File: src/rtl/frame_sequencer_pkg.sv
// frame_pkg: shared definitions for the per-frame render sequencer.
//   - state_e              : sequencer state encoding; it is also shown on the
//                            debug 'phase' output.
//   - FRAME_TICKS_120HZ    : 50 MHz / 120 Hz frame period in clocks.
//   - SETTLE_TICKS_DEFAULT : idle clocks between the update strobe and draw start.
package frame_pkg;

    localparam int unsigned FRAME_TICKS_120HZ    = 416666;
    localparam int unsigned SETTLE_TICKS_DEFAULT = 21;

    typedef enum logic [2:0] {
        ST_IDLE       = 3'd0,
        ST_WAIT_TICK  = 3'd1,
        ST_ERASE_REQ  = 3'd2,
        ST_ERASE_WAIT = 3'd3,
        ST_UPDATE     = 3'd4,
        ST_SETTLE     = 3'd5,
        ST_DRAW_REQ   = 3'd6,
        ST_DRAW_WAIT  = 3'd7
    } state_e;

endpackage

File: src/rtl/frame_sequencer_tick_timer.sv
// tick_timer: free-running frame period timer.
//   clk    : system clock
//   reset  : asynchronous, active-high
//   enable : level; counter runs while high and is held at 0 while low
//   tick   : registered one-cycle pulse, once every PERIOD clocks while enabled
module tick_timer #(
    parameter int unsigned PERIOD = 416666,
    parameter int unsigned CW     = 20
) (
    input  logic clk,
    input  logic reset,
    input  logic enable,
    output logic tick
);

    localparam logic [CW-1:0] LAST = CW'(PERIOD - 1);

    logic [CW-1:0] count_q, count_d;
    logic          tick_q, tick_d;

    always_comb begin
        count_d = '0;
        tick_d  = 1'b0;
        if (enable) begin
            if (count_q == LAST) begin
                count_d = '0;
                tick_d  = 1'b1;
            end else begin
                count_d = count_q + CW'(1);
            end
        end
    end

    always_ff @(posedge clk or posedge reset) begin
        if (reset) begin
            count_q <= '0;
            tick_q  <= 1'b0;
        end else begin
            count_q <= count_d;
            tick_q  <= tick_d;
        end
    end

    assign tick = tick_q;

endmodule

File: src/rtl/frame_sequencer.sv
// frame_sequencer: per-frame render loop controller.
// On each frame tick, one pass runs: erase -> physics update -> settle -> draw.
// Each phase uses a start/done handshake with its engine.
//   clk, reset        : system clock, asynchronous active-high reset
//   run               : level; enables the frame timer and sequencing
//   erase_done        : one-cycle completion pulse from the erase engine
//   draw_done         : one-cycle completion pulse from the draw engine
//   erase_start       : one-cycle registered request to the erase engine
//   update_en         : one-cycle registered physics/position update strobe
//   draw_start        : one-cycle registered request to the draw engine
//   phase[2:0]        : current state encoding (debug LEDs)
//   frame_count[15:0] : completed frames, wraps
//   overrun           : sticky; a frame tick arrived while one was still pending
module frame_sequencer
    import frame_pkg::*;
#(
    parameter int unsigned FRAME_TICKS  = FRAME_TICKS_120HZ,
    parameter int unsigned SETTLE_TICKS = SETTLE_TICKS_DEFAULT,
    parameter int unsigned CW           = 20
) (
    input  logic        clk,
    input  logic        reset,
    input  logic        run,
    input  logic        erase_done,
    input  logic        draw_done,
    output logic        erase_start,
    output logic        update_en,
    output logic        draw_start,
    output logic [2:0]  phase,
    output logic [15:0] frame_count,
    output logic        overrun
);

    localparam int unsigned   SW          = (SETTLE_TICKS > 1) ? $clog2(SETTLE_TICKS) : 1;
    localparam logic [SW-1:0] SETTLE_LAST = SW'(SETTLE_TICKS - 1);

    logic          tick;
    state_e        state_q, state_d;
    logic [SW-1:0] settle_q, settle_d;
    logic          pending_q, pending_d;
    logic          overrun_q, overrun_d;
    logic [15:0]   fc_q, fc_d;
    logic          es_q, ue_q, ds_q;

    tick_timer #(
        .PERIOD (FRAME_TICKS),
        .CW     (CW)
    ) u_timer (
        .clk    (clk),
        .reset  (reset),
        .enable (run),
        .tick   (tick)
    );

    always_comb begin
        state_d   = state_q;
        settle_d  = settle_q;
        pending_d = pending_q;
        overrun_d = overrun_q;
        fc_d      = fc_q;

        // A tick is remembered until WAIT_TICK consumes it.
        // A second tick arriving before then is dropped and flagged.
        if (tick) begin
            if (pending_q) overrun_d = 1'b1;
            else           pending_d = 1'b1;
        end

        case (state_q)
            ST_IDLE: begin
                if (run) state_d = ST_WAIT_TICK;
            end
            ST_WAIT_TICK: begin
                if (!run) begin
                    state_d   = ST_IDLE;
                    pending_d = 1'b0;
                end else if (pending_q || tick) begin
                    state_d   = ST_ERASE_REQ;
                    pending_d = 1'b0;
                end
            end
            ST_ERASE_REQ: state_d = ST_ERASE_WAIT;
            ST_ERASE_WAIT: begin
                if (erase_done) state_d = ST_UPDATE;
            end
            ST_UPDATE: begin
                state_d  = ST_SETTLE;
                settle_d = '0;
            end
            ST_SETTLE: begin
                if (settle_q == SETTLE_LAST) state_d = ST_DRAW_REQ;
                else                         settle_d = settle_q + SW'(1);
            end
            ST_DRAW_REQ: state_d = ST_DRAW_WAIT;
            ST_DRAW_WAIT: begin
                if (draw_done) begin
                    state_d = ST_WAIT_TICK;
                    fc_d    = fc_q + 16'd1;
                end
            end
            default: state_d = ST_IDLE;
        endcase
    end

    always_ff @(posedge clk or posedge reset) begin
        if (reset) begin
            state_q   <= ST_IDLE;
            settle_q  <= '0;
            pending_q <= 1'b0;
            overrun_q <= 1'b0;
            fc_q      <= '0;
            es_q      <= 1'b0;
            ue_q      <= 1'b0;
            ds_q      <= 1'b0;
        end else begin
            state_q   <= state_d;
            settle_q  <= settle_d;
            pending_q <= pending_d;
            overrun_q <= overrun_d;
            fc_q      <= fc_d;
            // Strobes are registered from the next state.
            // They line up with the state they belong to, with no input-to-output path.
            es_q      <= (state_d == ST_ERASE_REQ);
            ue_q      <= (state_d == ST_UPDATE);
            ds_q      <= (state_d == ST_DRAW_REQ);
        end
    end

    assign erase_start = es_q;
    assign update_en   = ue_q;
    assign draw_start  = ds_q;
    assign phase       = state_q;
    assign frame_count = fc_q;
    assign overrun     = overrun_q;

endmodule

File: config.mk
export PLATFORM = ihp-sg13g2
export DESIGN_NAME = frame_sequencer
export DESIGN_NICKNAME = d
export VERILOG_FILES = /design/src/rtl/frame_sequencer_pkg.sv /design/src/rtl/frame_sequencer_tick_timer.sv /design/src/rtl/frame_sequencer.sv
export SDC_FILE = /design/constraint.sdc
export NUM_CORES = 1
export LEC_CHECK = 0
export BUFFER_PORTS_ARGS = -buffer_cell sg13g2_buf_2
export CAP_MARGIN = 30
export CELL_PAD_IN_SITES_DETAIL_PLACEMENT = 0
export CELL_PAD_IN_SITES_GLOBAL_PLACEMENT = 1
export CORE_AREA = 22 22 117 130
export DETAILED_ROUTE_END_ITERATION = 16
export DIE_AREA = 0 0 139 152
export PLACE_DENSITY = 0.84
export SLEW_MARGIN = 20
export SYNTH_ARGS = -nofsm -noshare
export SYNTH_HDL_FRONTEND = slang
export SYNTH_SLANG_ARGS = --single-unit
File: constraint.sdc
create_clock -name clk -period 1.7 [get_ports clk]
set_input_delay 0 -clock clk [delete_from_list [all_inputs] [get_ports clk]]
set_output_delay 0 -clock clk [all_outputs]
set_load 0.01 [all_outputs]
Word level (Yosys, flattened, before mapping)
Cells that the tools add are included.
W data, S select, Z words.
{"block": "totals", "output_inout_bits": 23, "regBits": 50, "in_bits": 5, "elab_cells": 49}
{"block": "classes", "n_eq_ne": 13, "addsub": 3, "n_reduce_logical": 6, "n_mux": 17}
{"op": "$mux W20", "count": 2}
{"op": "$pmux W3 S8", "count": 1}
{"op": "$add A20 B1 Y20 const B", "count": 1}
{"op": "$eq A20 B19 Y1 const B", "count": 1}
{"op": "$eq A3 B3 Y1 const B", "count": 6}
{"op": "$mux W3", "count": 6}
{"op": "$add A16 B1 Y16 const B", "count": 1}
{"op": "$pmux W5 S2", "count": 1}
{"op": "$eq A3 B2 Y1 const B", "count": 3}
{"op": "$mux W1", "count": 6}
{"op": "$reduce_and A2 Y1", "count": 3}
{"op": "$add A5 B1 Y5 const B", "count": 1}
{"op": "$eq A5 B5 Y1 const B", "count": 1}
{"op": "$mux W5", "count": 1}
{"op": "$eq A3 B1 Y1 const B", "count": 1}
{"op": "$logic_not A3 Y1", "count": 1}
{"op": "$ne A2 B2 Y1 const B", "count": 1}
{"op": "$reduce_bool A2 Y1", "count": 1}
{"op": "$logic_or A1 B1 Y1", "count": 1}

Depth between registers and ports, before layout
Gate-level depths: netlist (run 1).
{"block": "logic_depth", "ltp_word": 5, "ltp_mapped": 6, "mapped_depth_nobuf": 4}

Modules after synthesis
A second synthesis (run 1) with hierarchy kept.
{"block": "hier_totals", "cells_unflattened": 239, "area_unflattened_um2": 4367.2}
{"module": "frame_sequencer", "area_per_inst_um2": 2378.6, "n_inst": 1, "seq_area_each_um2": 1420.7, "cells_each": 123}
{"module": "tick_timer", "area_per_inst_um2": 1988.6, "n_inst": 1, "seq_area_each_um2": 1028.8, "cells_each": 116}

Worst setup path after synthesis (run 1)
No wires, ideal clock.
{"block": "synth_path", "path_type": "reg-to-reg", "start": "register u_timer.count_q[5]", "end": "register u_timer.count_q[19]", "n_path_buf": 1, "t_required_ns": 1.578, "synth_period_minus_slack_ns": 1.196, "path_slack_ns": 0.504, "stages_incl_launch_ff": 6, "setup_ns": 0.122, "t_arrival_ns": 1.075, "path_cell_list": "dfrbpq_1 > nand4_1 > or4_1 > buf_4 > nor3_1 > mux2_1"}
{"block": "synth_between", "elab_chain_cells": 3, "elab_cells_between_ends": 4, "classes_between": "add/sub (1); eq/ne (1); mux (2)"}
{"item": "start, declared", "line_no": "frame_sequencer_tick_timer.sv:18", "rtl": "logic [CW-1:0] count_q, count_d;"}
{"item": "start signal, assigned", "line_no": "frame_sequencer_tick_timer.sv:39", "rtl": "count_q <= count_d;"}
{"item": "$add A20 B1 Y20 / $eq A20 B19 Y1 (equally long branches)", "line_no": "frame_sequencer_tick_timer.sv:29, frame_sequencer_tick_timer.sv:25"}
{"item": "$mux W20 (*)", "line_no": "frame_sequencer_tick_timer.sv:25", "rtl": "if (count_q == LAST) begin"}
{"item": "$mux W20 (*)", "line_no": "frame_sequencer_tick_timer.sv:24", "rtl": "if (enable) begin"}
{"item": "net u_timer.count_d[19]", "line_no": "frame_sequencer_tick_timer.sv:18"}
Mark *: on every way through the listed nets, which the timed path passes. The rest lies on a longest branch.
A chain may end at the register's enable or synchronous reset.

Final worst setup path (run 1)
{"block": "layout_path", "start": "register u_timer.count_q[0]", "end": "register u_timer.count_q[18]"}
The elaborated chain is that of the path after synthesis.

==> results of run 1 <==
==> per-stage QoR <==
stage | utilization [%] | std cells | hold slack [ps] | total power [uW] | cell area, sq um
after CTS | 48.6 | 293 | 43.1 | 2410 | 4860
final | 48.6 | 293 | 53.3 | 2390 | 4860
after global placement | 46.6 | 276 | 195 | 1940 | 4670
after detailed placement | 46.6 | 276 | 193 | 1950 | 4670
after global routing | 48.6 | 293 | 50.5 | 2480 | 4860
after floorplan | - | 240 | 86.5 | 1870 | 4370
==> logic make-up (layout without fill, tap and decap cells) <==
| kind of cell | Yosys count | count (layout) | share of synthesized area, % |
|---|---|---|---|
| compound gates | 27 | 27 | 6.31 |
| mux | 2 | 2 | 0.831 |
| simple gates | 106 | 106 | 23.5 |
| flops | 50 | 50 | 56.1 |
| buf+inv | 27 | 80 | 3.95 |
| xor+xnor | 28 | 28 | 9.30 |
==> cell type report <==
type | count | area [sq um]
multi-input combinational | 163 | 1750
timing repair buffer | 46 | 401
clock buffer | 9 | 131
sequential | 50 | 2450
clock inverter | 6 | 32.7
fill | 593 | 5140
inverter | 19 | 103
==> registers in the layout, summed over array words and instances, names as in the netlist <==
name             flops
draw_start           1
u_timer.tick         1
frame_count         16
phase                3
overrun              1
erase_start          1
update_en            1
u_timer.count_q     20
settle_q             5
pending_q            1
==> final timing paths <==
path | endpoint | depth (start not counted)
min in group asynchronous | frame_count[14] | 2
max reg2reg | u_timer.count_q[18] | 5
max in group asynchronous | u_timer.count_q[15] | 4
max | u_timer.count_q[18] | 5
min | frame_count[1] | 4
min reg2reg | frame_count[15] | 1
==> repair_timing <==
item                                    in CTS  in global routing
endpoints found under the setup margin       0                  0
hold buffers                                 2                  0
endpoints found under the hold margin        4                  0
==> Yosys cell counts <==
cell	count	area (sq um)
dfrbpq_1	50	2450
xnor2_1	20	290
inv_1	19	103
nor3_1	19	172
nand2_1	15	109
nor2_1	14	102
o21ai_1	12	109
nand3_1	9	81.6
nor4_1	9	98.0
a21oi_1	8	72.6
nand4_1	8	87.1
xor2_1	8	116
and2_1	5	45.4
buf_1	5	36.3
a21o_1	4	50.8
and3_1	4	50.8
and4_1	4	58.1
nand3b_1	4	50.8
or3_1	4	50.8
a221oi_1	3	43.5
nand2b_1	3	27.2
buf_2	2	18.1
mux2_1	2	36.3
nor2b_1	2	18.1
or2_1	2	18.1
or3_2	2	29.0
buf_4	1	14.5
or4_1	1	14.5
or4_2	1	16.3
==> routing by layer <==
| layer | part of all wire (%) | vias up | GRT usage, % |
|---|---|---|---|
| Metal5 | 0 | - | 0 |
| Metal4 | 1.1 | 0 | 0 |
| Metal3 | 43 | 22 | 7.24 |
| Metal2 | 56 | 840 | 12.4 |
| Metal1 | - | 976 | - |
==> worst max-delay path, stage by stage, from the launching register on <==
cell and delay, ps:
dfrbpq_1 240, nand3_1 260, or4_1 290, buf_1 150
or3_1 170, a221oi_1 120
==> power groups by stage <==
stage / sequential (uW) / clock [uW] / combinational (uW)
floorplan: 1740 / 0 / 135
finish: 1720 / 463 / 205
global placement: 1750 / 0 / 196
CTS: 1720 / 480 / 209
detailed placement: 1750 / 0 / 205
global route: 1730 / 522 / 228
==> flow_summary_export.csv, run 1 <==
group,metric,value,unit
pwr,comb_power_share,8.6,%
final_layout,final_cell_mix,"50 x dfrbpq_1, 27 x buf_2, 25 x inv_1, 20 x xnor2_1, 19 x nor3_1",
synth,ys_types,29,
critical_path,path_class,"reg -> reg",
critical_path,r2r_start,"u_timer.count_q[0]",
clocking,ctsResizeCount,0,
run,maxCapViolCount,0,
global_routing,track_usage,4.76,%
sta,period_minus_slack,1380,ps
global_routing,grt_overflow,0,
final_layout,antennaDiodeCount,0,
clocking,cts_made_buffers,9,
critical_path,cp.arrival,1470,ps
sta,worstMarginPinSlew,378,ps
synth,syn_nets,245,
hold_path,hold_start,"draw_done",
route,first_pass_iters,4,
floorplan,dieArea,21100,sq um
clocking,cts.reportedPaths.clkPinSlew,50,ps
floorplan,dieHeight,152,um
floorplan,die_x,139,um
critical_path,rrSetupSlack,320,ps
synth,ys_warn_count,1,
sta,setup_ws,324,ps
floorplan,taps,0,
final_layout,fin_nets,294,
clocking,cts_setup_buffers,0,
synth,yosysSeqAreaShare,56.1,%
route,via_per_inst,6.27,
sta,skew,6.21,ps
route,route.vias.total,1838,
pwr,leakagePower,0.339,uW
pwr,power_switching,433,uW
route,routedLengthmetal2,3860,um
synth,synth_cells,240,
clocking,htreeDepth,3,
clocking,clockBufferDepth,2,
sta,fin_setup_tns,0,ps
clocking,numClockSinks,50,
sta,finalMaxSlewViolations,0,
global_routing,grt_pass1_wl,11300,um
final_layout,area_growth,11.3,%
route,drt-initial-drc-count,124,
route,wl_metal4,73,um
placement,dp_hpwl,5230,um
critical_path,cp-start-kind,"flip-flop",
placement,place_congestion,0.518,
sta,fmax,0.727,GHz
route,remaining_drc_errors,0,
placement,dp_slack,360,ps
sta,drv_fanout,0,
clocking,cts_tree,"built",
floorplan,core,10000,sq um
global_routing,grt_pass1_vias,1899,
pwr,p_per_area,492,nW/um^2
final_layout,final_common_cell,"dfrbpq_1",
critical_path,cp_max_fo,8,
route,metal3_length,3000,um
synth,netlist_area,4370,sq um
floorplan,initial_core_util,43.7,%
synth,avgSynthCellArea,18.2,sq um
placement,port_buffers,27,
sta,rsz0062_at_grt,"false",
sta,finalCritPeriodShare,80.9,%
floorplan,std_cell_rows,28,
sta,finalSetupViolations,0,
route,wire_per_inst,23.7,um
pwr,seqPwrFrac,72.1,%
critical_path,startpoint,"u_timer.count_q[0]",
pwr,pwr-share-clk,19.4,%
clocking,cts_root_buf,"buf_4",
route,antenna_left,0,
pwr,irDropWorstVdd,5910,uV
sta,slew_headroom,84.9,%
outcome,status,"finished, final reports clean",
pwr,sw_frac_of_total,18.1,%
clocking,insertion_delay,230,ps
sta,hold_viol_final,0,
critical_path,end_kind,"flip-flop",
critical_path,crit_required,1800,ps
route,wl,6940,um
hold_path,hp-class,"in -> reg",
final_layout,layout-drive-gt1-share,13.3,%
global_routing,antenna_found_initial,0,
global_routing,grt_max_degree,9,
floorplan,io_pins,28,
pwr,p_int,1960,uW
synth,synth-seq-cells,50,
No activity file was read; power rests on OpenSTA's default activity.
==> run 2, diff against run 1 <==
- clock period: 1.7 -> 1.4 ns (I/O delays scaled with it)
==> run 2 against run 1 <==
Net effect: cell count is 1.0% higher; power is 22% higher; critical path type unchanged; sequential share of layout area is 0.45 points lower; hold slack worse by 4.0 ps; via count is 0.27% lower; critical endpoint unchanged; largest power group unchanged; clock skew is 1.1 ps higher; critical path depth stayed put; fmax is 8.9% higher; non-clock buffer count is 3 higher.
==> flow_summary_export.csv, run 2 (synthesis gave the netlist of run 1 again) <==
group,metric,value,unit
outcome,status,"finished, final reports clean",
sta,worstMarginPinSlew,350,ps
route,remaining_drc_errors,0,
placement,dp_slack,148,ps
pwr,seqPwrFrac,72.0,%
critical_path,cp_max_fo,8,
clocking,cts.reportedPaths.clkPinSlew,50,ps
floorplan,taps,0,
sta,finalSetupViolations,0,
sta,fmax,0.792,GHz
placement,dp_hpwl,5340,um
global_routing,grt_max_degree,9,
clocking,cts_made_buffers,9,
sta,finalCritPeriodShare,90.2,%
pwr,power_switching,532,uW
sta,finalMaxSlewViolations,0,
critical_path,cp.arrival,1360,ps
clocking,cts_tree,"built",
pwr,irDropWorstVdd,3320,uV
route,wl,7070,um
global_routing,grt_overflow,0,
floorplan,io_pins,28,
critical_path,crit_path_max_incr_delay,270,ps
placement,port_buffers,27,
sta,setup_ws,137,ps
global_routing,grt_pass1_wl,11600,um
critical_path,path_cells,"nand4_1, or4_1, buf_1, or3_1, a221oi_1",
sta,rsz0062_at_grt,"false",
pwr,sw_frac_of_total,18.3,%
final_layout,area_growth,12.3,%
critical_path,critPathSlowestCell,"or4_1",
final_layout,final_common_cell,"dfrbpq_1",
floorplan,std_cell_rows,28,
sta,slew_headroom,86.0,%
floorplan,dieArea,21100,sq um
clocking,cts_root_buf,"buf_4",
sta,drv_fanout,0,
pwr,comb_power_share,8.5,%
run,maxCapViolCount,0,
sta,period_minus_slack,1260,ps
sta,hold_viol_final,0,
pwr,p_int,2380,uW
final_layout,antennaDiodeCount,0,
critical_path,path_class,"reg -> reg",
global_routing,antenna_found_initial,0,
critical_path,cp-start-kind,"flip-flop",
route,route.vias.total,1833,
floorplan,core,10000,sq um
clocking,htreeDepth,3,
critical_path,crit_required,1500,ps
sta,skew,7.27,ps
pwr,p_per_area,593,nW/um^2
clocking,cts_setup_buffers,0,
route,wire_per_inst,23.9,um
clocking,insertion_delay,230,ps
route,drt-initial-drc-count,67,
hold_path,hp-class,"in -> reg",
clocking,numClockSinks,50,
final_layout,largest_register_ffs,20,
critical_path,rrSetupSlack,140,ps
pwr,pwr-share-clk,19.5,%
route,first_pass_iters,4,
global_routing,track_usage,4.85,%
pwr,leakagePower,0.338,uW
clocking,clockBufferDepth,2,
floorplan,dieHeight,152,um
final_layout,final_cell_mix,"50 x dfrbpq_1, 30 x buf_2, 25 x inv_1, 20 x xnor2_1, 19 x nor3_1",
floorplan,initial_core_util,43.7,%
placement,place_congestion,0.512,
route,via_per_inst,6.19,
final_layout,fin_nets,297,
sta,fin_setup_tns,0,ps
route,antenna_left,0,
final_layout,layout-drive-gt1-share,14.5,%
global_routing,grt_pass1_vias,1904,
critical_path,end_kind,"flip-flop",
floorplan,die_x,139,um
final_layout,largest-register,"u_timer.count_q",
## run 2: changes by cell type in the layout (fill, tap and decap cells not counted)
cell   previous run  this run
buf_1            17        16
buf_2            27        30
buf_8             0         1
## run 2: through the flow
| step | util (%) | area [sq um] | instances | power [uW] | hold WS (ps) |
|---|---|---|---|---|---|
| floorplan | - | 4370 | 240 | 2270 | 86.5 |
| global placement | 47.1 | 4710 | 279 | 2360 | 193 |
| detailed placement | 47.1 | 4710 | 279 | 2370 | 192 |
| CTS | 49.0 | 4910 | 296 | 2930 | 33.9 |
| global route | 49.0 | 4910 | 296 | 3020 | 34.4 |
| finish | 49.0 | 4910 | 296 | 2910 | 49.3 |
## run 2: layout make-up
cell class	count	area, sq um
fill	583	5100
clock buffer	9	131
clock inverter	6	32.7
timing repair buffer	49	445
multi-input combinational	163	1750
sequential	50	2450
inverter	19	103
## run 2: worst paths after layout
| check | startpoint | endpoint | cells after the start |
|---|---|---|---|
| max | u_timer.count_q[8] | u_timer.count_q[18] | 5 |
| min | draw_done | frame_count[0] | 3 |
| max reg2reg | u_timer.count_q[8] | u_timer.count_q[18] | 5 |
| min reg2reg | frame_count[15] | frame_count[15] | 1 |
| max in group asynchronous | reset | u_timer.count_q[7] | 4 |
| min in group asynchronous | reset | u_timer.count_q[14] | 2 |
## run 2: timing repair
| item | 4_1_cts | 5_1_grt |
|---|---|---|
| hold buffers | 2 | 0 |
| gates resized for setup | 0 | 0 |
| hold endpoints to repair | 4 | 0 |
## run 2: power by group through the flow
stage	sequential, uW	combinational [uW]	clock, uW
finish	2100	248	567
global route	2100	278	636
CTS	2100	251	586
detailed placement	2120	246	0
global placement	2120	239	0
floorplan	2110	164	0
## run 2: routing by layer
metal	up-vias	wire length, um	global-route usage (%)
Metal5	-	0	0
Metal1	978	-	-
Metal4	0	185	0
Metal3	32	3060	7.49
Metal2	823	3830	12.5
## run 2: critical path, delay by kind of cell (launching register included)
family                 cells  cell delay [ps]
DFF                        1              220
and+or+nand+nor            3              620
buffers and inverters      1              170
AOI/OAI and AO/OA          1              130
==> run 3, diff against run 2 <==
- CORE_AREA: 22 22 117 130 -> 22 22 115 128
- DIE_AREA: 0 0 139 152 -> 0 0 137 150
- PLACE_DENSITY: 0.84 -> 0.86
- SLEW_MARGIN: 20 -> not set
==> run 3 against run 2 <==
Net effect: hold slack gained 9.9 ps; via count grew 0.55%; cell count up 0.68%; critical path type unchanged; worst setup slack worse by 27 ps; highest routed layer unchanged; die area decreased by 2.7%; core utilization increased by 2.9 points.
==> flow_summary_export.csv, run 3 (synthesis gave the netlist of run 1 again) <==
group,metric,value,unit
sta,hold_viol_final,0,
critical_path,crit_path_frequent_cell,"buf_1",
pwr,leakagePower,0.302,uW
critical_path,path_buf_inv,2,
run,maxCapViolCount,0,
sta,finalSetupViolations,0,
route,route.vias.total,1843,
global_routing,grt_max_degree,9,
route,wl,6860,um
critical_path,path_depth,6,
sta,finalMaxSlewViolations,0,
critical_path,cp.arrival,1390,ps
final_layout,antennaDiodeCount,0,
placement,port_buffers,27,
floorplan,core,9450,sq um
sta,fin_setup_tns,0,ps
sta,drv_fanout,0,
route,via_per_inst,6.18,
sta,finalCritPeriodShare,92.2,%
sta,period_minus_slack,1290,ps
clocking,insertion_delay,230,ps
final_layout,layout-drive-gt1-share,14.1,%
critical_path,cp-start-kind,"flip-flop",
global_routing,antenna_found_initial,0,
critical_path,crit_path_max_incr_delay,250,ps
route,remaining_drc_errors,0,
clocking,ctsResizeCount,0,
critical_path,startpoint,"phase[2]",
final_layout,seq_area,2450,sq um
sta,worstMarginPinSlew,328,ps
pwr,irDropWorstVdd,5510,uV
sta,slew_headroom,86.9,%
floorplan,initial_core_util,46.2,%
global_routing,grt_pass1_vias,1815,
critical_path,rrSetupSlack,110,ps
clocking,numClockSinks,50,
final_layout,final_common_cell,"dfrbpq_1",
global_routing,grt_pass1_wl,11200,um
clocking,cts.reportedPaths.clkPinSlew,50,ps
sta,rsz0062_at_grt,"false",
critical_path,cp_max_fo,8,
critical_path,crit_required,1500,ps
route,antenna_left,0,
floorplan,io_pins,28,
critical_path,end_kind,"flip-flop",
final_layout,multi_input_area,1750,sq um
critical_path,r2r_start,"phase[2]",
placement,dp_hpwl,5190,um
route,first_pass_iters,4,
critical_path,worstReg2RegEnd,"frame_count[9]",
critical_path,critPathTopFamily,"simple AND/OR/NAND/NOR gates",
clocking,cts_made_buffers,9,
hold_path,hold_start,"draw_done",
global_routing,grt_overflow,0,
clocking,cts_root_buf,"buf_4",
final_layout,final_cell_mix,"50 x dfrbpq_1, 30 x buf_2, 25 x inv_1, 20 x xnor2_1",
clocking,cts_tree,"built",
critical_path,path_class,"reg -> reg",
critical_path,r2r_cells,6,
final_layout,largest_register_ffs,20,
clocking,htreeDepth,3,
final_layout,area_growth,12.3,%
floorplan,taps,0,
critical_path,path_cells,"and4_1, nand4_1, buf_1, buf_1, nor3_1, xor2_1",
hold_path,hp-class,"in -> reg",
pwr,p_per_area,592,nW/um^2
global_routing,track_usage,4.82,%
final_layout,fin_nets,299,
outcome,status,"finished, final reports clean",
final_layout,largest-register,"u_timer.count_q",
sta,fmax,0.775,GHz
pwr,fin_total_pwr,2900,uW
sta,skew,3.57,ps
floorplan,dieHeight,150,um
final_layout,fillers,538,
route,wire_per_inst,23.0,um
placement,place_congestion,0.513,
floorplan,dieArea,20600,sq um
floorplan,die_x,137,um
critical_path,critPathSlowestCell,"dfrbpq_1",
clocking,clockBufferDepth,2,
route,drt-initial-drc-count,60,
floorplan,std_cell_rows,27,
clocking,cts_setup_buffers,0,
critical_path,cp-endpoint,"frame_count[9]",
-- run 3: metal layers --
metal   share of wire, %  global-route usage, %  wire length [um]  up-vias
Metal5                 0                      0                 0        -
Metal1                 -                      -                 -      982
Metal3                44                   7.43              3050       33
Metal4               1.9                      0               133        0
Metal2                54                   12.6              3680      828
-- run 3: per-stage QoR --
stage          area (sq um)  hold slack (ps)  setup WS, ps  cells  utilization, %
2_1_floorplan          4370             86.5           204    240               -
3_3_place_gp           4710              182           195    281            49.8
3_5_place_dp           4710              178           146    281            49.8
4_1_cts                4910             48.5           136    298            51.9
5_1_grt                4910             45.9          51.5    298            51.9
6_report               4910             59.1           110    298            51.9
-- run 3: report_power, final --
part	internal, uW	switching (uW)
logic	102	142
clock network	250	311
registers	2030	71.4
total	2380	525
-- run 3: worst min-delay path by stage --
stage | to | slack, ps | cells past startpoint
after floorplan | u_timer.tick | 90 | 1
after global placement | u_timer.tick | 180 | 2
after detailed placement | u_timer.tick | 180 | 2
after CTS | frame_count[0] | 50 | 3
after global routing | frame_count[0] | 50 | 3
final | frame_count[0] | 60 | 3
-- run 3: area by class of cell --
cell class                      instances  share of cell area, %
Multi-Input combinational cell        163                   35.6
Timing Repair Buffer                   51                   9.02
Clock inverter                          6                  0.666
Inverter                               19                   2.11
Sequential cell                        50                   49.9
Clock buffer                            9                   2.66
-- run 3: worst register-to-register path: stages, from the launching register on --
cell	delay (ps)
dfrbpq_1	250
and4_1	240
nand4_1	140
buf_1	170
buf_1	110
nor3_1	120
xor2_1	140
-- run 3: what timing repair did --
| action | CTS | global route |
|---|---|---|
| endpoints found under the setup margin | 0 | 0 |
| endpoints found under the hold margin | 4 | 0 |
| hold buffers | 2 | 0 |
